This design was run with modified .lib files in place of the original ASAP7 PDK's. Gate delays, capacitances and power were changed (see the excerpt below), so these are not the results of the original ASAP7. The PDK's .lef, .gds and wire RC files are unchanged.

$ cat src/rtl/pipe_stall_flush_ctrl.sv
// Pipeline stall/flush controller: turns the 5-bit halt vector and taken_branch into
// per-stage load enables, NOP bubbles, branch flushes and stretched stalls.
module pipe_stall_flush_ctrl #(
    parameter int STALL_CYCLES = 1,
    parameter int CNT_W        = 16
) (
    input  logic             clk,
    input  logic             rst,
    input  logic [4:0]       halt,
    input  logic             taken_branch,
    output logic [4:0]       stage_en,
    output logic [4:0]       bubble,
    output logic             flush_id,
    output logic             flush_ex,
    output logic             pc_redirect,
    output logic             busy,
    output logic             halt_err,
    output logic [CNT_W-1:0] stall_cnt,
    output logic [CNT_W-1:0] flush_cnt
);

    localparam int RW = (STALL_CYCLES > 1) ? $clog2(STALL_CYCLES) : 1;
    localparam logic [RW-1:0]    RELOAD  = RW'(STALL_CYCLES - 1);
    localparam logic [CNT_W-1:0] CNT_MAX = '1;

    typedef enum logic {S_RUN, S_STALL} state_t;

    state_t           r_state, w_state_nxt;
    logic [4:0]       r_latched, w_latched_nxt;
    logic [RW-1:0]    r_remain, w_remain_nxt;
    logic             r_pending, w_pending_nxt;
    logic             r_halt_err;
    logic [CNT_W-1:0] r_stall_cnt, r_flush_cnt;

    logic [4:0]       w_eff;
    logic [4:0]       w_mask;
    logic             w_apply;
    logic             w_stalled;

    // A halted stage also halts everything upstream (higher bit index).
    always_comb begin
        w_eff[0] = halt[0];
        for (int i = 1; i < 5; i++) begin
            w_eff[i] = w_eff[i-1] | halt[i];
        end
    end

    assign w_mask  = w_eff | ((r_state == S_STALL) ? r_latched : 5'b00000);
    assign w_apply = ~w_mask[2] & (taken_branch | r_pending);

    always_comb begin
        stage_en    = 5'b00000;
        bubble      = 5'b00000;
        flush_id    = 1'b0;
        flush_ex    = 1'b0;
        pc_redirect = 1'b0;
        if (rst) begin
            if (w_apply) begin
                stage_en    = 5'b11111;
                flush_id    = 1'b1;
                flush_ex    = 1'b1;
                pc_redirect = 1'b1;
            end else begin
                stage_en = ~w_mask;
                bubble   = {1'b0, w_mask[4:1] & ~w_mask[3:0]};
            end
        end
    end

    assign w_stalled   = (stage_en != 5'b11111);
    assign busy        = (r_state == S_STALL);
    assign halt_err    = r_halt_err;
    assign stall_cnt   = r_stall_cnt;
    assign flush_cnt   = r_flush_cnt;

    always_comb begin
        w_state_nxt   = r_state;
        w_latched_nxt = r_latched;
        w_remain_nxt  = r_remain;
        w_pending_nxt = r_pending;

        if (w_apply) begin
            w_pending_nxt = 1'b0;
        end else if (w_mask[2] & taken_branch) begin
            w_pending_nxt = 1'b1;
        end

        case (r_state)
            S_RUN: begin
                if (!w_apply && (w_eff != 5'b00000) && (STALL_CYCLES > 1)) begin
                    w_state_nxt   = S_STALL;
                    w_latched_nxt = w_eff;
                    w_remain_nxt  = RELOAD;
                end
            end
            S_STALL: begin
                if (w_apply) begin
                    w_state_nxt   = S_RUN;
                    w_latched_nxt = 5'b00000;
                    w_remain_nxt  = '0;
                end else begin
                    w_latched_nxt = r_latched | w_eff;
                    // Last stretched cycle: leave only if no new halt is being requested.
                    if (r_remain <= RW'(1)) begin
                        if (w_eff == 5'b00000) begin
                            w_state_nxt   = S_RUN;
                            w_latched_nxt = 5'b00000;
                            w_remain_nxt  = '0;
                        end else begin
                            w_remain_nxt = RELOAD;
                        end
                    end else begin
                        w_remain_nxt = r_remain - RW'(1);
                    end
                end
            end
            default: begin
                w_state_nxt   = S_RUN;
                w_latched_nxt = 5'b00000;
                w_remain_nxt  = '0;
            end
        endcase
    end

    always_ff @(posedge clk or negedge rst) begin
        if (!rst) begin
            r_state     <= S_RUN;
            r_latched   <= 5'b00000;
            r_remain    <= '0;
            r_pending   <= 1'b0;
            r_halt_err  <= 1'b0;
            r_stall_cnt <= '0;
            r_flush_cnt <= '0;
        end else begin
            r_state    <= w_state_nxt;
            r_latched  <= w_latched_nxt;
            r_remain   <= w_remain_nxt;
            r_pending  <= w_pending_nxt;
            r_halt_err <= r_halt_err | (halt != w_eff);
            if (w_stalled && (r_stall_cnt != CNT_MAX)) begin
                r_stall_cnt <= r_stall_cnt + 1'b1;
            end
            if (w_apply && (r_flush_cnt != CNT_MAX)) begin
                r_flush_cnt <= r_flush_cnt + 1'b1;
            end
        end
    end

endmodule

$ cat config.mk
export PLATFORM = asap7
export DESIGN_NAME = pipe_stall_flush_ctrl
export DESIGN_NICKNAME = d
export VERILOG_FILES = /design/src/rtl/pipe_stall_flush_ctrl.sv
export SDC_FILE = /design/constraint.sdc
export NUM_CORES = 1
export LEC_CHECK = 0
export BUFFER_PORTS_ARGS = -buffer_cell BUFx2_ASAP7_75t_R
export CAP_MARGIN = 20
export CORE_MARGIN = 3
export CORE_UTILIZATION = 35
export CORNER = WC
export DETAILED_ROUTE_END_ITERATION = 8
export GPL_ROUTABILITY_DRIVEN = 0
export PLACE_DENSITY_LB_ADDON = 0.3
export SETUP_SLACK_MARGIN = 2.0
export SLEW_MARGIN = 20
export SYNTH_ARGS = -nofsm -noshare
export SYNTH_HDL_FRONTEND = slang
export SYNTH_SLANG_ARGS = --single-unit
export WC_NLDM_LIB_FILES = /design/modified/asap7sc7p5t_AO_RVT_SS_nldm_211120.lib /design/modified/asap7sc7p5t_INVBUF_RVT_SS_nldm_220122.lib /design/modified/asap7sc7p5t_OA_RVT_SS_nldm_211120.lib /design/modified/asap7sc7p5t_SIMPLE_RVT_SS_nldm_211120.lib /design/modified/asap7sc7p5t_SEQ_RVT_SS_nldm_220123.lib
$ cat constraint.sdc
# times in ps, capacitances in fF
create_clock -name clk -period 1191 [get_ports clk]
set_input_delay 119.1 -clock clk [delete_from_list [all_inputs] [get_ports clk]]
set_output_delay 119.1 -clock clk [all_outputs]
set_load 0.5 [all_outputs]
$ cat asap7_excerpts/config.mk
# Excerpt of asap7/config.mk
# The design's config.mk overrides what is set with ?=.
export DONT_USE_CELLS          = *x1p*_ASAP7* *xp*_ASAP7*
export DONT_USE_CELLS          += SDF* ICG*
export IO_PLACER_H             ?= M4
export IO_PLACER_V             ?= M5
export MIN_ROUTING_LAYER       ?= M2
export MIN_CLK_ROUTING_LAYER   ?= M4
export MAX_ROUTING_LAYER       ?= M7
$ cat asap7_excerpts/tech.lef
# Excerpt of asap7/lef/asap7_tech_1x_201209.lef
LAYER M1
  TYPE ROUTING ;
  DIRECTION VERTICAL ;
  PITCH 0.036 ;
  WIDTH 0.018 ;
END M1
LAYER M2
  TYPE ROUTING ;
  DIRECTION HORIZONTAL ;
  WIDTH 0.018 ;
  PITCH 0.045 0.036 ;
END M2
LAYER M3
  TYPE ROUTING ;
  DIRECTION VERTICAL ;
  PITCH 0.036 ;
  WIDTH 0.018 ;
END M3
LAYER M4
  TYPE ROUTING ;
  DIRECTION HORIZONTAL ;
  PITCH 0.048 ;
  WIDTH 0.024 ;
END M4
LAYER M5
  TYPE ROUTING ;
  DIRECTION VERTICAL ;
  PITCH 0.048 ;
  WIDTH 0.024 ;
END M5
LAYER M6
  TYPE ROUTING ;
  DIRECTION HORIZONTAL ;
  PITCH 0.064 ;
  WIDTH 0.032 ;
END M6
LAYER M7
  TYPE ROUTING ;
  DIRECTION VERTICAL ;
  PITCH 0.064 ;
  WIDTH 0.032 ;
  TYPE ROUTING ;
  DIRECTION VERTICAL ;
END M7
# Excerpt of asap7/lef/asap7sc7p5t_28_R_1x_220121a.lef
SITE asap7sc7p5t
  CLASS CORE ;
  SIZE 0.054 BY 0.270 ;
END asap7sc7p5t
$ cat asap7_excerpts/setRC.tcl
# Excerpt of asap7/setRC.tcl
# kohm/um and fF/um, for estimates until the routed wires are extracted.
set_layer_rc -layer M2 -resistance 4.62311E-02 -capacitance 1.84542E-01
set_layer_rc -layer M3 -resistance 3.63251E-02 -capacitance 1.53955E-01
set_layer_rc -layer M4 -resistance 2.03083E-02 -capacitance 1.89434E-01
set_layer_rc -layer M5 -resistance 1.93005E-02 -capacitance 1.71593E-01
set_layer_rc -layer M6 -resistance 1.18619E-02 -capacitance 1.76146E-01
set_layer_rc -layer M7 -resistance 1.25311E-02 -capacitance 1.47030E-01
set_wire_rc -signal -resistance 3.23151E-02 -capacitance 1.73323E-01
set_wire_rc -clock -resistance 5.13971E-02 -capacitance 1.44549E-01
$ cat asap7_excerpts/modified/cells.lib
/* modified .lib: these are not the original PDK's values */
/* An excerpt, not the whole library; the values are the modified ones that the flow read. It holds,
   for a selection of cell families, the type with the most instances after synthesis of run 1. Some
   cells of the worst setup path after layout of run 1 are included. Some of that path's arcs have
   their delay table, with only the index points near the path's slews and loads. Where several
   tables fit an arc's edges, the slowest sets its delay; tables that set no delay on this path are
   left out. The other tables are samples, cut to their first index points. All files have the units
   and conditions of the first. Other cells, attributes and tables are omitted. */
/* /design/modified/asap7sc7p5t_AO_RVT_SS_nldm_211120.lib (modified) */
library (asap7sc7p5t_AO_RVT_SS_nldm_211120) {
  delay_model : table_lookup;
  capacitive_load_unit (1,ff);
  leakage_power_unit : "1pW";
  time_unit : "1ps";
  voltage_unit : "1V";
  input_threshold_pct_fall : 50;
  input_threshold_pct_rise : 50;
  nom_voltage : 0.63;
  output_threshold_pct_fall : 50;
  output_threshold_pct_rise : 50;
  slew_lower_threshold_pct_fall : 10;
  slew_lower_threshold_pct_rise : 10;
  slew_upper_threshold_pct_fall : 90;
  slew_upper_threshold_pct_rise : 90;
  lu_table_template (delay_template_7x7_x1) {
    variable_1 : input_net_transition;
    variable_2 : total_output_net_capacitance;
  }
  cell (AO21x1_ASAP7_75t_R) {
    area : 0.08748;
    leakage_power () {
      value : 622.272;
    }
    pin (Y) {
      direction : output;
      function : "(A1 * A2) + (B)";
    }
    pin (A1) {
      direction : input;
      capacitance : 0.478491;
      rise_capacitance : 0.478491;
      fall_capacitance : 0.471566;
    }
    pin (A2) {
      direction : input;
      capacitance : 0.491274;
      rise_capacitance : 0.491053;
      fall_capacitance : 0.491274;
    }
    pin (B) {
      direction : input;
      capacitance : 0.492101;
      rise_capacitance : 0.488567;
      fall_capacitance : 0.492101;
    }
  }
  cell (AO21x2_ASAP7_75t_R) {
    area : 0.10206;
    pin (Y) {
      direction : output;
      function : "(A1 * A2) + (B)";
      timing () {
        related_pin : "A1";
        timing_sense : positive_unate;
        timing_type : combinational;
        cell_rise (delay_template_7x7_x1) {
          index_1 ("160, 320");
          index_2 ("2.88, 5.76");
          values ( \
            "96.4497, 112.47", \
            "121.156, 137.904" \
          );
        }
      }
    }
    pin (A1) {
      direction : input;
      capacitance : 0.478906;
      rise_capacitance : 0.478906;
      fall_capacitance : 0.472462;
    }
    pin (A2) {
      direction : input;
      capacitance : 0.492608;
      rise_capacitance : 0.492608;
      fall_capacitance : 0.492511;
    }
    pin (B) {
      direction : input;
      capacitance : 0.493168;
      rise_capacitance : 0.489677;
      fall_capacitance : 0.493168;
    }
  }
  cell (AO221x2_ASAP7_75t_R) {
    area : 0.16038;
    pin (Y) {
      direction : output;
      function : "(A1 * A2) + (B1 * B2) + (C)";
      timing () {
        related_pin : "A1";
        timing_sense : positive_unate;
        timing_type : combinational;
        when : "(A2 * B1 * !B2 * !C)";
        cell_rise (delay_template_7x7_x1) {
          index_1 ("40, 80, 160");
          index_2 ("5.76, 11.52, 23.04");
          values ( \
            "112.91, 143.243, 200.716", \
            "132.982, 163.277, 220.857", \
            "165, 195.569, 253.322" \
          );
        }
      }
    }
    pin (A1) {
      direction : input;
      capacitance : 0.405934;
      rise_capacitance : 0.402051;
      fall_capacitance : 0.405934;
    }
    pin (A2) {
      direction : input;
      capacitance : 0.376251;
      rise_capacitance : 0.375607;
      fall_capacitance : 0.376251;
    }
    pin (B1) {
      direction : input;
      capacitance : 0.449715;
      rise_capacitance : 0.449438;
      fall_capacitance : 0.449715;
    }
    pin (B2) {
      direction : input;
      capacitance : 0.419047;
      rise_capacitance : 0.419047;
      fall_capacitance : 0.415522;
    }
    pin (C) {
      direction : input;
      capacitance : 0.416465;
      rise_capacitance : 0.412825;
      fall_capacitance : 0.416465;
    }
  }
}
/* /design/modified/asap7sc7p5t_INVBUF_RVT_SS_nldm_220122.lib (modified) */
library (asap7sc7p5t_INVBUF_RVT_SS_nldm_211120) {
  lu_table_template (delay_template_7x7_x1) {
    variable_1 : input_net_transition;
    variable_2 : total_output_net_capacitance;
  }
  power_lut_template (power_template_7x7_x1) {
    variable_1 : input_transition_time;
    variable_2 : total_output_net_capacitance;
  }
  cell (BUFx2_ASAP7_75t_R) {
    area : 0.0729;
    leakage_power () {
      value : 1131.54;
    }
    pin (Y) {
      direction : output;
      function : "A";
      timing () {
        related_pin : "A";
        timing_sense : positive_unate;
        timing_type : combinational;
        cell_fall (delay_template_7x7_x1) {
          index_1 ("20, 40");
          index_2 ("1.44, 2.88");
          values ( \
            "29.9921, 34.2224", \
            "36.3902, 40.6274" \
          );
        }
      }
      internal_power () {
        related_pin : "A";
        rise_power (power_template_7x7_x1) {
          index_1 ("5, 10");
          index_2 ("1.44, 2.88, 5.76");
          values ( \
            "0.120502, 0.12599, 0.130286", \
            "0.118836, 0.124141, 0.128482" \
          );
        }
      }
    }
    pin (A) {
      direction : input;
      capacitance : 0.33429;
      rise_capacitance : 0.33429;
      fall_capacitance : 0.334208;
    }
  }
  cell (INVx1_ASAP7_75t_R) {
    area : 0.04374;
    leakage_power () {
      value : 403.08;
    }
    pin (Y) {
      direction : output;
      function : "!A";
    }
    pin (A) {
      direction : input;
      capacitance : 0.457225;
      rise_capacitance : 0.457225;
      fall_capacitance : 0.456708;
    }
  }
  cell (INVx2_ASAP7_75t_R) {
    area : 0.05832;
    pin (Y) {
      direction : output;
      function : "!A";
      timing () {
        related_pin : "A";
        timing_sense : negative_unate;
        timing_type : combinational;
        cell_rise (delay_template_7x7_x1) {
          index_1 ("80, 160");
          index_2 ("1.44, 2.88, 5.76");
          values ( \
            "30.0324, 41.4725, 58.4328", \
            "39.3115, 54.8816, 78.486" \
          );
        }
        cell_fall (delay_template_7x7_x1) {
          index_1 ("40, 80");
          index_2 ("1.44, 2.88, 5.76");
          values ( \
            "20.3339, 27.1708, 37.497", \
            "27.4493, 37.1648, 51.5347" \
          );
        }
      }
    }
    pin (A) {
      direction : input;
      capacitance : 0.876394;
      rise_capacitance : 0.876394;
      fall_capacitance : 0.875044;
    }
  }
}
/* /design/modified/asap7sc7p5t_OA_RVT_SS_nldm_211120.lib (modified) */
library (asap7sc7p5t_OA_RVT_SS_nldm_211120) {
  lu_table_template (delay_template_7x7_x1) {
    variable_1 : input_net_transition;
    variable_2 : total_output_net_capacitance;
  }
  cell (OA21x2_ASAP7_75t_R) {
    area : 0.10206;
    leakage_power () {
      value : 1547.32;
    }
    pin (Y) {
      direction : output;
      function : "(A1 * B) + (A2 * B)";
      timing () {
        related_pin : "A1";
        timing_sense : positive_unate;
        timing_type : combinational;
        cell_rise (delay_template_7x7_x1) {
          index_1 ("5, 10, 20");
          index_2 ("1.44, 2.88, 5.76");
          values ( \
            "24.4598, 29.1596, 37.3625", \
            "25.7, 30.4063, 38.6119", \
            "28.4964, 33.1802, 41.3921" \
          );
        }
      }
    }
    pin (A1) {
      direction : input;
      capacitance : 0.420664;
      rise_capacitance : 0.416831;
      fall_capacitance : 0.420664;
    }
    pin (A2) {
      direction : input;
      capacitance : 0.445198;
      rise_capacitance : 0.445198;
      fall_capacitance : 0.444559;
    }
    pin (B) {
      direction : input;
      capacitance : 0.435919;
      rise_capacitance : 0.435919;
      fall_capacitance : 0.430949;
    }
  }
}
/* /design/modified/asap7sc7p5t_SIMPLE_RVT_SS_nldm_211120.lib (modified) */
library (asap7sc7p5t_SIMPLE_RVT_SS_nldm_211120) {
  lu_table_template (delay_template_7x7_x1) {
    variable_1 : input_net_transition;
    variable_2 : total_output_net_capacitance;
  }
  power_lut_template (power_template_7x7_x1) {
    variable_1 : input_transition_time;
    variable_2 : total_output_net_capacitance;
  }
  cell (AND2x2_ASAP7_75t_R) {
    area : 0.08748;
    leakage_power () {
      value : 1648.68;
    }
    pin (Y) {
      direction : output;
      function : "(A * B)";
      timing () {
        related_pin : "A";
        timing_sense : positive_unate;
        timing_type : combinational;
        cell_rise (delay_template_7x7_x1) {
          index_1 ("5, 10");
          index_2 ("1.44, 2.88, 5.76");
          values ( \
            "25.2151, 30.271, 39.176", \
            "26.4858, 31.5392, 40.4504" \
          );
        }
      }
    }
    pin (A) {
      direction : input;
      capacitance : 0.308772;
      rise_capacitance : 0.308772;
      fall_capacitance : 0.301636;
    }
    pin (B) {
      direction : input;
      capacitance : 0.338368;
      rise_capacitance : 0.338023;
      fall_capacitance : 0.338368;
    }
  }
  cell (NAND2x1_ASAP7_75t_R) {
    area : 0.08748;
    leakage_power () {
      value : 826.119;
    }
    pin (Y) {
      direction : output;
      function : "(!A) + (!B)";
      timing () {
        related_pin : "A";
        timing_sense : negative_unate;
        timing_type : combinational;
        cell_rise (delay_template_7x7_x1) {
          index_1 ("5, 10, 20");
          index_2 ("0.72, 1.44");
          values ( \
            "18.5683, 24.4561", \
            "20.6079, 26.5462", \
            "24.9963, 30.8986" \
          );
        }
      }
    }
    pin (A) {
      direction : input;
      capacitance : 0.91565;
      rise_capacitance : 0.91565;
      fall_capacitance : 0.883496;
    }
    pin (B) {
      direction : input;
      capacitance : 0.9152;
      rise_capacitance : 0.915108;
      fall_capacitance : 0.9152;
    }
  }
  cell (NOR2x1_ASAP7_75t_R) {
    area : 0.08748;
    leakage_power () {
      value : 662.74;
    }
    pin (Y) {
      direction : output;
      function : "(!A * !B)";
      timing () {
        related_pin : "A";
        timing_sense : negative_unate;
        timing_type : combinational;
        cell_rise (delay_template_7x7_x1) {
          index_1 ("5, 10, 20");
          index_2 ("0.72, 1.44");
          values ( \
            "14.7814, 19.7105", \
            "16.5114, 21.4771", \
            "19.5063, 24.5091" \
          );
        }
      }
    }
    pin (A) {
      direction : input;
      capacitance : 0.695752;
      rise_capacitance : 0.675688;
      fall_capacitance : 0.695752;
    }
    pin (B) {
      direction : input;
      capacitance : 0.707184;
      rise_capacitance : 0.707184;
      fall_capacitance : 0.705909;
    }
  }
  cell (OR3x1_ASAP7_75t_R) {
    area : 0.08748;
    leakage_power () {
      value : 853.235;
    }
    pin (Y) {
      direction : output;
      function : "(A) + (B) + (C)";
      timing () {
        related_pin : "A";
        timing_sense : positive_unate;
        timing_type : combinational;
        cell_rise (delay_template_7x7_x1) {
          index_1 ("5, 10, 20");
          index_2 ("0.72, 1.44");
          values ( \
            "20.9834, 26.2992", \
            "22.8856, 28.2276", \
            "26.6793, 31.9929" \
          );
        }
      }
    }
    pin (A) {
      direction : input;
      capacitance : 0.532704;
      rise_capacitance : 0.532704;
      fall_capacitance : 0.531986;
    }
    pin (B) {
      direction : input;
      capacitance : 0.495576;
      rise_capacitance : 0.48918;
      fall_capacitance : 0.495576;
    }
    pin (C) {
      direction : input;
      capacitance : 0.496081;
      rise_capacitance : 0.487415;
      fall_capacitance : 0.496081;
    }
  }
  cell (TIEHIx1_ASAP7_75t_R) {
    area : 0.04374;
    leakage_power () {
      value : 0.902816;
    }
    pin (H) {
      direction : output;
      function : "1";
    }
  }
  cell (XNOR2x2_ASAP7_75t_R) {
    area : 0.16038;
    leakage_power () {
      value : 2066.37;
    }
    pin (Y) {
      direction : output;
      function : "(A * B) + (!A * !B)";
      timing () {
        related_pin : "A";
        timing_sense : positive_unate;
        timing_type : combinational;
        when : "B";
        cell_rise (delay_template_7x7_x1) {
          index_1 ("5, 10, 20");
          index_2 ("1.44, 2.88");
          values ( \
            "27.392, 32.4472", \
            "28.5288, 33.5858", \
            "30.7693, 35.817" \
          );
        }
      }
      internal_power () {
        related_pin : "B";
        when : "!A";
        rise_power (power_template_7x7_x1) {
          index_1 ("5, 10");
          index_2 ("1.44, 2.88, 5.76");
          values ( \
            "0.440269, 0.44655, 0.452631", \
            "0.43624, 0.442389, 0.448493" \
          );
        }
      }
    }
    pin (A) {
      direction : input;
      capacitance : 0.604468;
      rise_capacitance : 0.603923;
      fall_capacitance : 0.604468;
    }
    pin (B) {
      direction : input;
      capacitance : 0.57539;
      rise_capacitance : 0.57539;
      fall_capacitance : 0.518344;
    }
  }
}
/* /design/modified/asap7sc7p5t_SEQ_RVT_SS_nldm_220123.lib (modified) */
library (asap7sc7p5t_SEQ_RVT_SS_nldm_220123) {
  lu_table_template (delay_template_7x7) {
    variable_1 : input_net_transition;
    variable_2 : total_output_net_capacitance;
  }
  power_lut_template (passive_power_template_7x1) {
    variable_1 : input_transition_time;
  }
  cell (DFFASRHQNx1_ASAP7_75t_R) {
    area : 0.37908;
    leakage_power () {
      value : 3483.82;
    }
    pin (QN) {
      direction : output;
      function : "IQN";
      timing () {
        related_pin : "CLK";
        timing_sense : non_unate;
        timing_type : rising_edge;
        cell_fall (delay_template_7x7) {
          index_1 ("20, 40, 80");
          index_2 ("5.76, 11.52");
          values ( \
            "185.869, 232.604", \
            "195.736, 242.521", \
            "211.571, 258.364" \
          );
        }
      }
    }
    pin (CLK) {
      direction : input;
      capacitance : 0.325487;
      rise_capacitance : 0.325487;
      fall_capacitance : 0.325047;
      internal_power () {
        when : "(!D * !RESETN * !SETN * !QN)";
        rise_power (passive_power_template_7x1) {
          index_1 ("5, 10, 20");
          values ( \
            "0.193164, 0.191733, 0.189467" \
          );
        }
      }
    }
    pin (D) {
      direction : input;
      capacitance : 0.395858;
      rise_capacitance : 0.395858;
      fall_capacitance : 0.39127;
    }
    pin (RESETN) {
      direction : input;
      capacitance : 0.528019;
      rise_capacitance : 0.528019;
      fall_capacitance : 0.525799;
    }
    pin (SETN) {
      direction : input;
      capacitance : 0.769807;
      rise_capacitance : 0.769807;
      fall_capacitance : 0.769425;
    }
    ff (IQN,IQNN) {
      clear : "!SETN";
      clocked_on : "CLK";
      next_state : "!D";
      preset : "!RESETN";
    }
  }
}
The following results are with the modified .lib, not the original.
Yosys cells after proc, flatten, opt, wreduce, memory -nomap -nowiden
Index checks and enable logic that the tools add are counted.
Storage, ports and cells
  bits in registers: 40
  bits of input ports: 8
  logic and storage cells: 44
Operators by class
  $add $sub $neg: 2
  equal/unequal tests: 4
  multiplexer cells: 14
  bitwise gates (word level): 14
  reduce and logical (&&, ||, !) cells: 4
Operators by type and width (number)
  16-bit by 1-bit adder with 16-bit output (second input constant): 2
  16-bit != test (second input constant): 2
  5-bit two-way mux: 5
  5-bit bitwise OR: 2
  4-bit two-way mux: 2
  1-bit two-way mux: 7
  1-bit bitwise OR: 6
  5-bit zero test: 1
  5-bit != test (second input constant): 1
  5-bit NOT: 1
  4-bit bitwise AND: 1
  4-bit != test: 1
  4-bit NOT: 1
  1-bit bitwise AND: 2
  1-bit logical AND: 2
  2-bit nonzero test: 1
  1-bit NOT: 1

Depth between registers and ports, before layout
Gate-level depths: netlist of run 1.
  depth after elaboration: 11
  depth in mapped cells: 9

Least setup slack after synthesis of run 1
OpenSTA, ideal clock, no wires.
  kind: input to register
  from: input port halt[0]
  to: register r_stall_cnt[10], in the netlist stall_cnt[10]
  setup time: 61.2 ps
  arrival time: 503.5 ps
  data required time: 1129.8 ps
  setup slack: 626.3 ps
  stages on the path: 6
  path through: BUFx4f -> OR3x1 -> AO221x1 -> AO21x2 -> OR3x1 -> AOI22x1
Between the ends
  word-level cells in the longest chain between the ends: 10
RTL lines
  from (decl): RTL line 9  | input logic [4:0] halt,
  1-bit bitwise OR (4 in a row): RTL line 44  | w_eff[i] = w_eff[i-1] | halt[i];
  5-bit bitwise OR (*): RTL line 48  | assign w_mask = w_eff | ((r_state == S_STALL) ? r_latched : 5'b00000);
  5-bit NOT: RTL line 64  | stage_en = ~w_mask;
  5-bit two-way mux (*): RTL line 58  | if (w_apply) begin
  5-bit two-way mux (*): RTL line 57  | if (rst) begin
  5-bit != test (*): RTL line 70  | assign w_stalled = (stage_en != 5'b11111);
  1-bit logical AND (*): RTL line 140  | if (w_stalled && (r_stall_cnt != CNT_MAX)) begin
  to (signal assigned): RTL line 141  | r_stall_cnt <= r_stall_cnt + 1'b1;
  to (decl): RTL line 33  | logic [CNT_W-1:0] r_stall_cnt, r_flush_cnt;
Mark *: on every way between the ends. The rest lies on a longest branch, timed or not.
A chain may end at the register's enable or synchronous reset.

Worst setup path in the final report of run 1
  from: register r_state, in the netlist busy
  to: output port stage_en[4]
Between the ends
  word-level cells in the longest chain between the ends: 6
RTL lines
  from (decl): RTL line 28  | state_t r_state, w_state_nxt;
  from (signal assigned): RTL line 135  | r_state <= w_state_nxt;
  5-bit two-way mux (*): RTL line 48
  5-bit bitwise OR (*): RTL line 48
  1-bit NOT: RTL line 49  | assign w_apply = ~w_mask[2] & (taken_branch | r_pending);
  1-bit bitwise AND: RTL line 49
  5-bit two-way mux (*): RTL line 58
  5-bit two-way mux (*): RTL line 57
  to (decl): RTL line 11  | output logic [4:0] stage_en,
Marked as above.

Cells and area after synthesis of run 1, for the excerpt's cell types
Instances and area
  INVx1: number 41, total area 1.793 um^2
  DFFASRHQNx1: number 40, total area 15.163 um^2
  BUFx2: number 27, total area 1.968 um^2
  OR3x1: number 21, total area 1.837 um^2
  NOR2x1: number 15, total area 1.312 um^2
  XNOR2x2: number 13, total area 2.085 um^2
  AO21x1: number 13, total area 1.137 um^2
  NAND2x1: number 12, total area 1.050 um^2
  OA21x2: number 10, total area 1.021 um^2
  AND2x2: number 9, total area 0.787 um^2
  INVx2: number 2, total area 0.117 um^2
  AO21x2: number 1, total area 0.102 um^2
  TIEHIx1: number 1, total area 0.044 um^2
  other types (18): number 72, total area 8.311 um^2
  total: number 277, total area 36.727 um^2

Cell delays on the worst setup path of the routed design of run 1
Loads are pin plus wire capacitance. Wire resistance can move a delay away from a plain table lookup.
Start of the path
  kind: register to output
  clock arrival at the launching flip-flop: 64.1 ps
Arcs
  DFFASRHQNx1: pins CLK->QN, edge in and out rise->fall, input wire delay 0.0 ps, input slew 42.7 ps, output load 6.88 fF, cell delay 205.7 ps
  INVx2: pins A->Y, edge in and out fall->rise, input wire delay 0.3 ps, input slew 143.0 ps, output load 3.41 fF, cell delay 56.0 ps
  AO221x2: pins A1->Y, edge in and out rise->rise, input wire delay 0.2 ps, input slew 71.9 ps, output load 14.32 fF, cell delay 171.8 ps
  AO21x2: pins A1->Y, edge in and out rise->rise, input wire delay 0.9 ps, input slew 179.0 ps, output load 5.05 fF, cell delay 111.0 ps
  INVx2: pins A->Y, edge in and out rise->fall, input wire delay 1.0 ps, input slew 73.6 ps, output load 2.87 fF, cell delay 35.3 ps
  BUFx2: pins A->Y, edge in and out fall->fall, input wire delay 0.2 ps, input slew 38.1 ps, output load 0.90 fF, cell delay 34.2 ps
End of the path
  arrival time: 680.9 ps
  data required time: 1071.9 ps
  setup slack: 391.0 ps

The following results are with the modified .lib, not the original.
==> impl_metrics.toml, run 1 <==
[power]
cell_internal_pwr_uw = 57.8
power.share.combinational_pct = 37.6
sequential_group_share_of_total_power_pct = 47.6
power.leakage_uw = 0.286
total_switching_power_uw = 31.4
power_density_nw_per_um2 = 2070
irDropWorstVdd_mv = 1.15
power_frac_clock_pct = 14.7
totalPowerFinal_uw = 89.5
netSwitchingFraction_pct = 35.0

[synthesis]
synth_area_per_cell_um2 = 0.133
synthSimpleGateAreaFrac_pct = 25.1
synth.lib_cells_used.distinct = 31
synth_area_um2 = 36.7
synth_compound_gate_area_share_pct = 16.8
synthXorXnorAreaFrac_pct = 5.68
main_combinational_cell_family_by_area_after_synthesis = "simple AND/OR/NAND/NOR gates"
synth_fa_ha_area_share_pct = 0
synthesis.instances = 277
register_bit_total_from_synthesis = 40
ys.flop_type = "DFFASRHQNx1"
seq_area_frac_synth_pct = 41.3
warnings_from_yosys = 1
ys_async_sr_fraction_pct = 100

[layout]
share_of_post_route_cells_with_drive_strength_above_1_pct = 34.0
layout-area-overhead-vs-synth_pct = 17.6
finish.net_count = 357
n_diodes = 0
core_utilization_of_the_finished_layout_pct = 42.4

[clock_network]
post_cts.resized_instances = 0
clock_tree_from_tritoncts = "built"
tritoncts.num_buffers = 5
worst_setup_hold_path_clk_slew_ps = 48
clock_tree.root_cell = "BUFx2"
ctsHoldBuffers = 0
insertion_delay_ps = 67
maximum_root_to_sink_buffer_count = 2
tritoncts_num_sinks = 40
ctsHtreeMaxLevel = 2
postCtsSetupBuffers = 0

[timing]
final.min_clock_period_ps = 800
finalClockSkew_ps = 7.62
max_clock_freq_mhz = 1250
period_share_pct = 67.2
rsz0062_at_grt = "no"
total_negative_setup_slack_ps = 0
report.final.hold_viol_count = 0
timing_worst_slew_pin_value_ps = 179
setup_viol = 0
drv_slew = 0
setup_ws_ps = 391
slew-limit-headroom_pct = 44.0
holdWs_ps = 39.8

[worst_setup_path]
cp_common_cell = "INVx2"
cp_cell_sequence = "INVx2 -> AO221x2 -> AO21x2 -> INVx2 -> BUFx2"
cp.arrival_ps = 681
critical_path.n_buffers_inverters = 3
worstSetupEndpointType = "output port"
regToRegStartpoint = "busy$_DFF_PN0_"
worst_setup_path_category = "reg -> out"
timing.critical_path.slowest_stage_cell = "DFFASRHQNx1"
crit_fanout = 21
worst_setup_path_startpoint = "busy$_DFF_PN0_"
max_stage_delay_ps = 206
cp-start-kind = "flop"
worst_path_dominant_cell_family = "compound AO/OA/AOI/OAI gates"
critical_path_rt_ps = 1072

[floorplanning]
top_level_ports = 55
fp.dieH_um = 16.2
row_count = 37
start_util_pct = 36.0
dieArea_um2 = 264
core_um2 = 102
fp.dieW_um = 16.2

[global_routing]
global_route.overflow_total = 0
groute.layer.m3.usage_pct = 6.76
track_usage_pct = 3.72
first_pass_grt_wire_length_um = 1270
grt_pass1_vias = 2466
maximum_number_of_pins_on_one_net_before_global_route_repair = 48
gr-usage-m4_pct = 2.73
busiest_layer = "M2"
grt_m2_use_pct = 7.86

[placement]
numPortBuffers = 53
post-place-ws_ps = 481
place.detailed.hpwl_um = 649

[status]
run_status = "finished, final reports clean"

[hold_path]
worstHoldPathType = "in -> async"

[detailed_routing]
routed_wire_length_per_instance_um = 1.92
drt_iter0_markers = 73
dr.pass1.iters = 4
drc = 0
routed_wl_um = 814
route.vias.total = 2682
vias_per_cell = 6.33
ant_nets = 0

[run]
cap_violations = 0
final timing paths:
| path | endpoint | slack [ps] | cells past startpoint |
|---|---|---|---|
| min reg2reg | halt_err$_DFF_PN0_ | 110 | 1 |
| max | stage_en[4] | 391 | 5 |
| min in group clk | halt_err$_DFF_PN0_ | 78 | 3 |
| max in group asynchronous | stall_cnt[13]$_DFFE_PN0P_ | 1107 | 2 |
| max reg2reg | stall_cnt[10]$_DFFE_PN0P_ | 479 | 5 |
| min | flush_cnt[11]$_DFFE_PN0P_ | 40 | 2 |
sequential cells by signal, indices dropped and copies added, names as in the netlist:
register / flops
flush_cnt: 16
stall_cnt: 16
busy: 1
r_latched: 5
r_pending: 1
halt_err: 1
layout by cell type (no fill, tap or decap), types with 2 or more instances in the layout:
master,netlist,final
BUFx2,27,58
INVx1,41,41
DFFASRHQNx1,40,40
TIEHIx1,1,40
OR3x1,21,21
NOR2x1,15,15
OR4x1,15,15
AO21x1,13,13
XNOR2x2,13,13
NAND2x1,12,12
OR2x2,11,11
OA21x2,10,10
AND2x2,9,9
OA211x2,7,7
AOI21x1,7,7
AOI22x1,5,5
AND4x1,4,4
OR5x1,4,4
OAI21x1,4,4
AND3x1,3,3
NOR3x1,3,3
INVx2,2,2
AOI211x1,2,2
INVx4,0,2
cell families (layout without fill, tap and decap cells):
kind of cell / after synthesis / after routing
other cells: 2 / 41
xor+xnor: 13 / 13
buf+inv: 71 / 105
flops: 40 / 40
compound gates: 53 / 53
simple gates: 98 / 98
through the flow:
step | cell area [um^2] | instances
after floorplan | 38.4 | 316
after global placement | 42.5 | 416
after detailed placement | 42.5 | 416
after CTS | 43.2 | 424
after global routing | 43.2 | 424
final | 43.2 | 424
synth_stat cells, types with 9 or more instances:
cell,instances,area (um^2)
AND2x2,9,0.787
AO21x1,13,1.14
BUFx2,27,1.97
DFFASRHQNx1,40,15.2
INVx1,41,1.79
NAND2x1,12,1.05
NOR2x1,15,1.31
OA21x2,10,1.02
OR2x2,11,0.962
OR3x1,21,1.84
OR4x1,15,1.53
XNOR2x2,13,2.08
power groups by stage:
stage                     Clock, uW  Combinational [uW]  Sequential [uW]
after detailed placement          0                34.7             43.3
after CTS                      13.6                34.7             42.6
after floorplan                   0                30.9             39.6
after global placement            0                34.3             43.3
final                          13.2                33.7             42.6
after global routing           14.4                36.8             43.5
cell type report:
| type | instances | area, um^2 |
|---|---|---|
| tie cells | 41 | 1.79 |
| repair buffers | 54 | 4.01 |
| clock buffers | 6 | 0.481 |
| flip-flops and latches | 40 | 15.2 |
| inverters | 43 | 1.91 |
| multi-input cells | 164 | 17.5 |
| well taps | 74 | 2.16 |
| clock inverters | 2 | 0.175 |
| fillers | 562 | 58.8 |
metal layers:
metal  vias up  wire, um
M7           -         0
M6           0         0
M5           0        26
M4          30       116
M3         144       352
M2        1496       319
M1        1012         -
(Power assumes the default switching activity.)
==> run 2: changes to the inputs <==
--- a/config.mk
+++ b/config.mk
@@ -5,6 +5,7 @@
 export SDC_FILE = /design/constraint.sdc
 export NUM_CORES = 1
 export LEC_CHECK = 0
+export ABC_AREA = 1
 export BUFFER_PORTS_ARGS = -buffer_cell BUFx2_ASAP7_75t_R
 export CAP_MARGIN = 20
 export CORE_MARGIN = 3
==> constraint.sdc (replaced) <==
# times in ps, capacitances in fF
create_clock -name clk -period 720 [get_ports clk]
set_input_delay 72 -clock clk [delete_from_list [all_inputs] [get_ports clk]]
set_output_delay 72 -clock clk [all_outputs]
set_load 0.5 [all_outputs]
The following results are with the modified .lib, not the original.
==> run 2 against run 1 <==
  * Utilization grew 0.071 points
  * Via count shrank 5.1%
  * Highest routed layer unchanged
  * Combinational power grew 48%
  * Largest cell class unchanged
==> impl_metrics.toml, run 2 <==
[timing]
slew-limit-headroom_pct = 40.1
report.final.hold_viol_count = 0
max_clock_freq_mhz = 1670
timing_worst_slew_pin_value_ps = 192
holdWs_ps = 9.31
total_negative_setup_slack_ps = 0
period_share_pct = 83.2
finalClockSkew_ps = 7.46
drv_slew = 0
setup_ws_ps = 121
setup_viol = 0
final.min_clock_period_ps = 599
rsz0062_at_grt = "no"

[layout]
mostFrequentLayoutCell = "BUFx2"
most-common-layout-cells = "59 x BUFx2, 57 x OAI21x1, 46 x INVx1"
multi_input_comb_area_um2 = 19.3
fillers = 578
layout-area-overhead-vs-synth_pct = 16.6
instances_no_fill = 444
n_diodes = 0
share_of_post_route_cells_with_drive_strength_above_1_pct = 31.3
core_utilization_of_the_finished_layout_pct = 42.4
regArea_um2 = 15.2
finish.net_count = 376

[detailed_routing]
route.vias.total = 2545
routed_wl_um = 803
vias_per_cell = 5.73
routed_wire_length_per_instance_um = 1.81
ant_nets = 0
drt_iter0_markers = 46
dr.pass1.iters = 4
drc = 0

[synthesis]
synth_area_um2 = 39.5
synth.lib_cells_used.distinct = 32
post-synth-top-area-cell = "DFFASRHQNx1"
warnings_from_yosys = 1
share_of_the_synthesized_area_in_the_top_cell_type_pct = 38.4
synthesis.instances = 285
ys_async_sr_fraction_pct = 100
synth_fa_ha_area_share_pct = 0
synth_commonest_cells = "57 x OAI21x1, 46 x INVx1, 40 x DFFASRHQNx1, 28 x AND3x1, 16 x AND2x2"
synth_area_per_cell_um2 = 0.139
synth_compound_gate_area_share_pct = 19.8
synthSimpleGateAreaFrac_pct = 17.2
ys.flop_type = "DFFASRHQNx1"
netlist_top_cells_area = "DFFASRHQNx1 38%, OAI21x1 17%, AND3x1 6.2%"
synthXorXnorAreaFrac_pct = 11.8
main_combinational_cell_family_by_area_after_synthesis = "compound AO/OA/AOI/OAI gates"
seq_area_frac_synth_pct = 38.4
register_bit_total_from_synthesis = 40
synth_most_common_cell = "OAI21x1"

[floorplanning]
core_um2 = 109
dieArea_um2 = 276
row_count = 38
fp.dieH_um = 16.6
fp.dieW_um = 16.6
top_level_ports = 55
start_util_pct = 36.4

[clock_network]
ctsHtreeMaxLevel = 2
tritoncts_num_sinks = 40
tritoncts.num_buffers = 5
insertion_delay_ps = 67
clock_tree_from_tritoncts = "built"
post_cts.resized_instances = 0
clock_tree.root_cell = "BUFx2"
postCtsSetupBuffers = 0
ctsHoldBuffers = 1
worst_setup_hold_path_clk_slew_ps = 46
maximum_root_to_sink_buffer_count = 2

[global_routing]
track_usage_pct = 3.58
maximum_number_of_pins_on_one_net_before_global_route_repair = 50
global_route.overflow_total = 0
first_pass_grt_wire_length_um = 1310
grt_pass1_vias = 2442

[worst_setup_path]
crit_fanout = 18
cp.arrival_ps = 527
timing.critical_path.slowest_stage_cell = "DFFASRHQNx1"
regToRegStartpoint = "busy$_DFF_PN0_"
worst_setup_path_category = "reg -> out"
worst_setup_path_startpoint = "busy$_DFF_PN0_"
cp_cell_sequence = "BUFx6f -> NOR2x1 -> INVx1 -> AND3x1 -> INVx1 -> AND3x1 -> BUFx2"
max_stage_delay_ps = 129
worstSetupEndpointType = "output port"
cp-start-kind = "flop"
timing.reg2reg.setup_slack_ps = 181
critical_path_rt_ps = 648

[power]
irDropWorstVdd_mv = 0.911
power.leakage_uw = 0.347
power_density_nw_per_um2 = 2940

[placement]
place.detailed.hpwl_um = 656
post-place-cells = 436
numPortBuffers = 53
post-place-ws_ps = 182

[run]
cap_violations = 0

[hold_path]
worstHoldPathType = "in -> async"

[status]
run_status = "finished, final reports clean"
## run 2: worst paths after layout
kind                                        endpoint  cells after the start
max reg2reg                 stall_cnt[0]$_DFFE_PN0P_                      9
max                                        bubble[0]                      7
min in group clk            r_latched[0]$_DFFE_PN0P_                      4
min                         stall_cnt[9]$_DFFE_PN0P_                      3
min reg2reg                flush_cnt[14]$_DFFE_PN0P_                      1
max in group asynchronous   flush_cnt[8]$_DFFE_PN0P_                      3
## run 2: layout make-up
class,instances,share of cell area (%)
clock buffer,5,0.791
clock inverter,2,0.316
inverter,54,5.79
multi-input combinational,168,41.9
sequential,40,32.9
tap,76,4.81
tie,41,3.89
timing repair buffer,58,9.62
## run 2: stage by stage
step | instance area [um^2] | total power (uW)
2_1_floorplan | 41.2 | 102
3_3_place_gp | 45.3 | 118
3_5_place_dp | 45.5 | 119
4_1_cts | 46.1 | 138
5_1_grt | 46.1 | 144
6_report | 46.1 | 135
## run 2: cells by family after synthesis
group	count (synthesis)
AOI/OAI and AO/OA	69
xor gates and xnor gates	28
buffers and inverters	75
DFF	40
other	2
and+or+nand+nor	71
## run 2: per-layer routing
layer / global-route usage (%) / vias up / wire length [um]
M4: 2.14 / 38 / 90
M1: - / 992 / -
M6: 0 / 0 / 0
M5: 1.26 / 0 / 41
M3: 6.83 / 122 / 373
M7: 0 / - / 0
M2: 7.30 / 1393 / 297
## run 2: report_power, final
group	total, uW	internal, uW	switching, uW
Clock	19.8	5.52	14.3
Combinational	49.8	27.6	21.9
Sequential	65.9	55.5	10.3
## run 2: critical path, delay by kind of cell, from the launching register on
kind	cells	cell delay, ps
buffers and inverters	4	174
DFF	1	129
and+or+nand+nor	3	158
==> run 3: changes to the inputs <==
--- a/config.mk
+++ b/config.mk
@@ -5,7 +5,7 @@
 export SDC_FILE = /design/constraint.sdc
 export NUM_CORES = 1
 export LEC_CHECK = 0
-export ABC_AREA = 1
+export ABC_AREA = 0
 export BUFFER_PORTS_ARGS = -buffer_cell BUFx2_ASAP7_75t_R
 export CAP_MARGIN = 20
 export CORE_MARGIN = 3
==> constraint.sdc (replaced) <==
# times in ps, capacitances in fF
create_clock -name clk -period 620 [get_ports clk]
set_input_delay 62 -clock clk [delete_from_list [all_inputs] [get_ports clk]]
set_output_delay 62 -clock clk [all_outputs]
set_load 0.5 [all_outputs]
The following results are with the modified .lib, not the original.
==> run 3 against run 2 <==
  * Count of clock-buffer cells in the layout is 1 higher
  * Critical path depth is 2 lower
  * Critical endpoint is now flush_cnt[3]$_DFFE_PN0P_
  * Clock power is 21% higher
  * Via count is 3.7% higher
  * Sequential power is 20% higher
  * Worst setup slack worse by 85 ps
  * Non-clock buffer count is 7 higher
  * Sequential share of layout area is 1.1 points higher
  * Die area is 4.5% lower
  * Worst hold slack better by 11 ps
  * Global-route usage is 0.25 points higher
==> impl_metrics.toml, run 3 (synthesized netlist as in run 1, its figures left out) <==
[floorplanning]
fp.dieW_um = 16.2
row_count = 37
fp.dieH_um = 16.2
top_level_ports = 55
start_util_pct = 36.0
dieArea_um2 = 264
core_um2 = 102

[detailed_routing]
dr.pass1.iters = 4
drc = 0
routed_wire_length_per_instance_um = 1.92
drt_iter0_markers = 96
ant_nets = 0
routed_wl_um = 835
route.vias.total = 2639
vias_per_cell = 6.07

[worst_setup_path]
max_stage_delay_ps = 158
crit_fanout = 12
worst_setup_path_category = "reg -> reg"
cp-start-kind = "flop"
critical_path_rt_ps = 648
worst_setup_path_startpoint = "flush_cnt[2]$_DFFE_PN0P_"
worst_path_dominant_cell_family = "simple AND/OR/NAND/NOR gates"
cp_common_cell = "OR5x1"
timing.critical_path.slowest_stage_cell = "DFFASRHQNx1"
regToRegStartpoint = "flush_cnt[2]$_DFFE_PN0P_"
cp_cell_sequence = "OR5x1 -> OR5x1 -> NOR3x1 -> OR5x1 -> XNOR2x2"
cp.arrival_ps = 612
timing.reg2reg.setup_slack_ps = 36
worstSetupEndpointType = "flop"
critical_path.n_buffers_inverters = 0

[clock_network]
post_cts.resized_instances = 0
ctsHtreeMaxLevel = 2
tritoncts.num_buffers = 5
tritoncts_num_sinks = 40
maximum_root_to_sink_buffer_count = 2
insertion_delay_ps = 65
clock_tree_from_tritoncts = "built"
clock_tree.root_cell = "BUFx2"
worst_setup_hold_path_clk_slew_ps = 45

[timing]
finalClockSkew_ps = 6.11
total_negative_setup_slack_ps = 0
report.final.hold_viol_count = 0
setup_viol = 0
timing_worst_slew_pin_value_ps = 156
period_share_pct = 94.2
holdWs_ps = 20.5
rsz0062_at_grt = "no"
slew-limit-headroom_pct = 51.2
final.min_clock_period_ps = 584
drv_slew = 0
max_clock_freq_mhz = 1710

[power]
total_switching_power_uw = 60.2
sequential_group_share_of_total_power_pct = 44.5
power.share.combinational_pct = 41.9
power_frac_clock_pct = 13.6
power.leakage_uw = 0.307
power_density_nw_per_um2 = 3970
cell_internal_pwr_uw = 117
netSwitchingFraction_pct = 34.0
irDropWorstVdd_mv = 1.78
totalPowerFinal_uw = 177

[layout]
fillers = 583
mostFrequentLayoutCell = "BUFx2"
n_diodes = 0
share_of_post_route_cells_with_drive_strength_above_1_pct = 36.0
layout-area-overhead-vs-synth_pct = 21.4
most-common-layout-cells = "60 x BUFx2, 41 x INVx1, 40 x DFFASRHQNx1, 40 x TIEHIx1, 21 x OR3x1"
finish.net_count = 368

[global_routing]
gr-usage-m4_pct = 2.92
grt_pass1_vias = 2468
busiest_layer = "M2"
groute.layer.m3.usage_pct = 7.00
maximum_number_of_pins_on_one_net_before_global_route_repair = 39
global_route.overflow_total = 0
grt_m2_use_pct = 7.99
first_pass_grt_wire_length_um = 1300
track_usage_pct = 3.83

[run]
cap_violations = 0

[status]
run_status = "finished, final reports clean"

[hold_path]
worstHoldPathType = "in -> async"

[placement]
numPortBuffers = 53
place.detailed.hpwl_um = 674
[run 3: cell types whose count changed in the layout (fill, tap and decap cells not counted), sizes merged, moves of 6 or more]
| cell | delta |
|---|---|
| XOR2 | -27 |
| AND3 | -26 |
| INV | -11 |
| AOI21 | +6 |
| AO21 | +7 |
| BUF | +8 |
| OA21 | +8 |
| OR2 | +11 |
| NAND2 | +8 |
| OR3 | +21 |
| AND2 | -7 |
| XNOR2 | +12 |
| OAI21 | -53 |
| OR4 | +15 |
[run 3: final timing paths]
path / end / depth (start not counted)
setup reg to reg: flush_cnt[3]$_DFFE_PN0P_ / 5
setup / recovery: flush_cnt[3]$_DFFE_PN0P_ / 5
hold reg to reg: halt_err$_DFF_PN0_ / 1
hold / removal: r_latched[2]$_DFFE_PN0P_ / 3
min in group clk: halt_err$_DFF_PN0_ / 3
max in group asynchronous: flush_cnt[1]$_DFFE_PN0P_ / 3
[run 3: worst register-to-register path, delay by kind of cell (launching register included)]
family	cells	stage delay (ps)
xor+xnor	1	29
flops	1	158
simple gates	4	360
[run 3: cell type report]
class	instances	area (um^2)	share of cell area, %
clock buffer	6	0.481	1.08
timing repair buffer	65	5.47	12.3
multi-input combinational	164	17.5	39.2
sequential	40	15.2	34.0
inverter	43	1.91	4.28
tap	74	2.16	4.84
clock inverter	2	0.117	0.262
tie	41	1.79	4.02
[run 3: what timing repair did]
item	in CTS	in global routing
hold buffers	2	0
hold endpoints to repair	4	0
setup buffers	0	0
[run 3: power by group through the flow]
stage          Clock [uW]  Sequential (uW)  Combinational (uW)
2_1_floorplan           0             76.1                59.2
3_3_place_gp            0             79.9                75.3
3_5_place_dp            0             80.2                75.8
4_1_cts              25.0             78.8                76.2
5_1_grt              26.7             80.1                80.9
6_report             24.0             78.8                74.2
[run 3: layer usage]
layer	part of all wire, %	wire length (um)
M2	37	309
M4	15	124
M5	2.9	24
M7	0	0
M6	0	0
M3	45	376
[run 3: metrics by stage]
| stage | worst slack [ps] | utilization (%) | cells | cell area, um^2 |
|---|---|---|---|---|
| after CTS | 37.2 | 43.7 | 435 | 44.6 |
| after detailed placement | 49.3 | 43.0 | 425 | 43.8 |
| after global routing | 19.6 | 43.7 | 435 | 44.6 |
| after floorplan | 75.3 | - | 316 | 38.4 |
| after global placement | 54.3 | 43.0 | 425 | 43.8 |
| final | 36.1 | 43.7 | 435 | 44.6 |
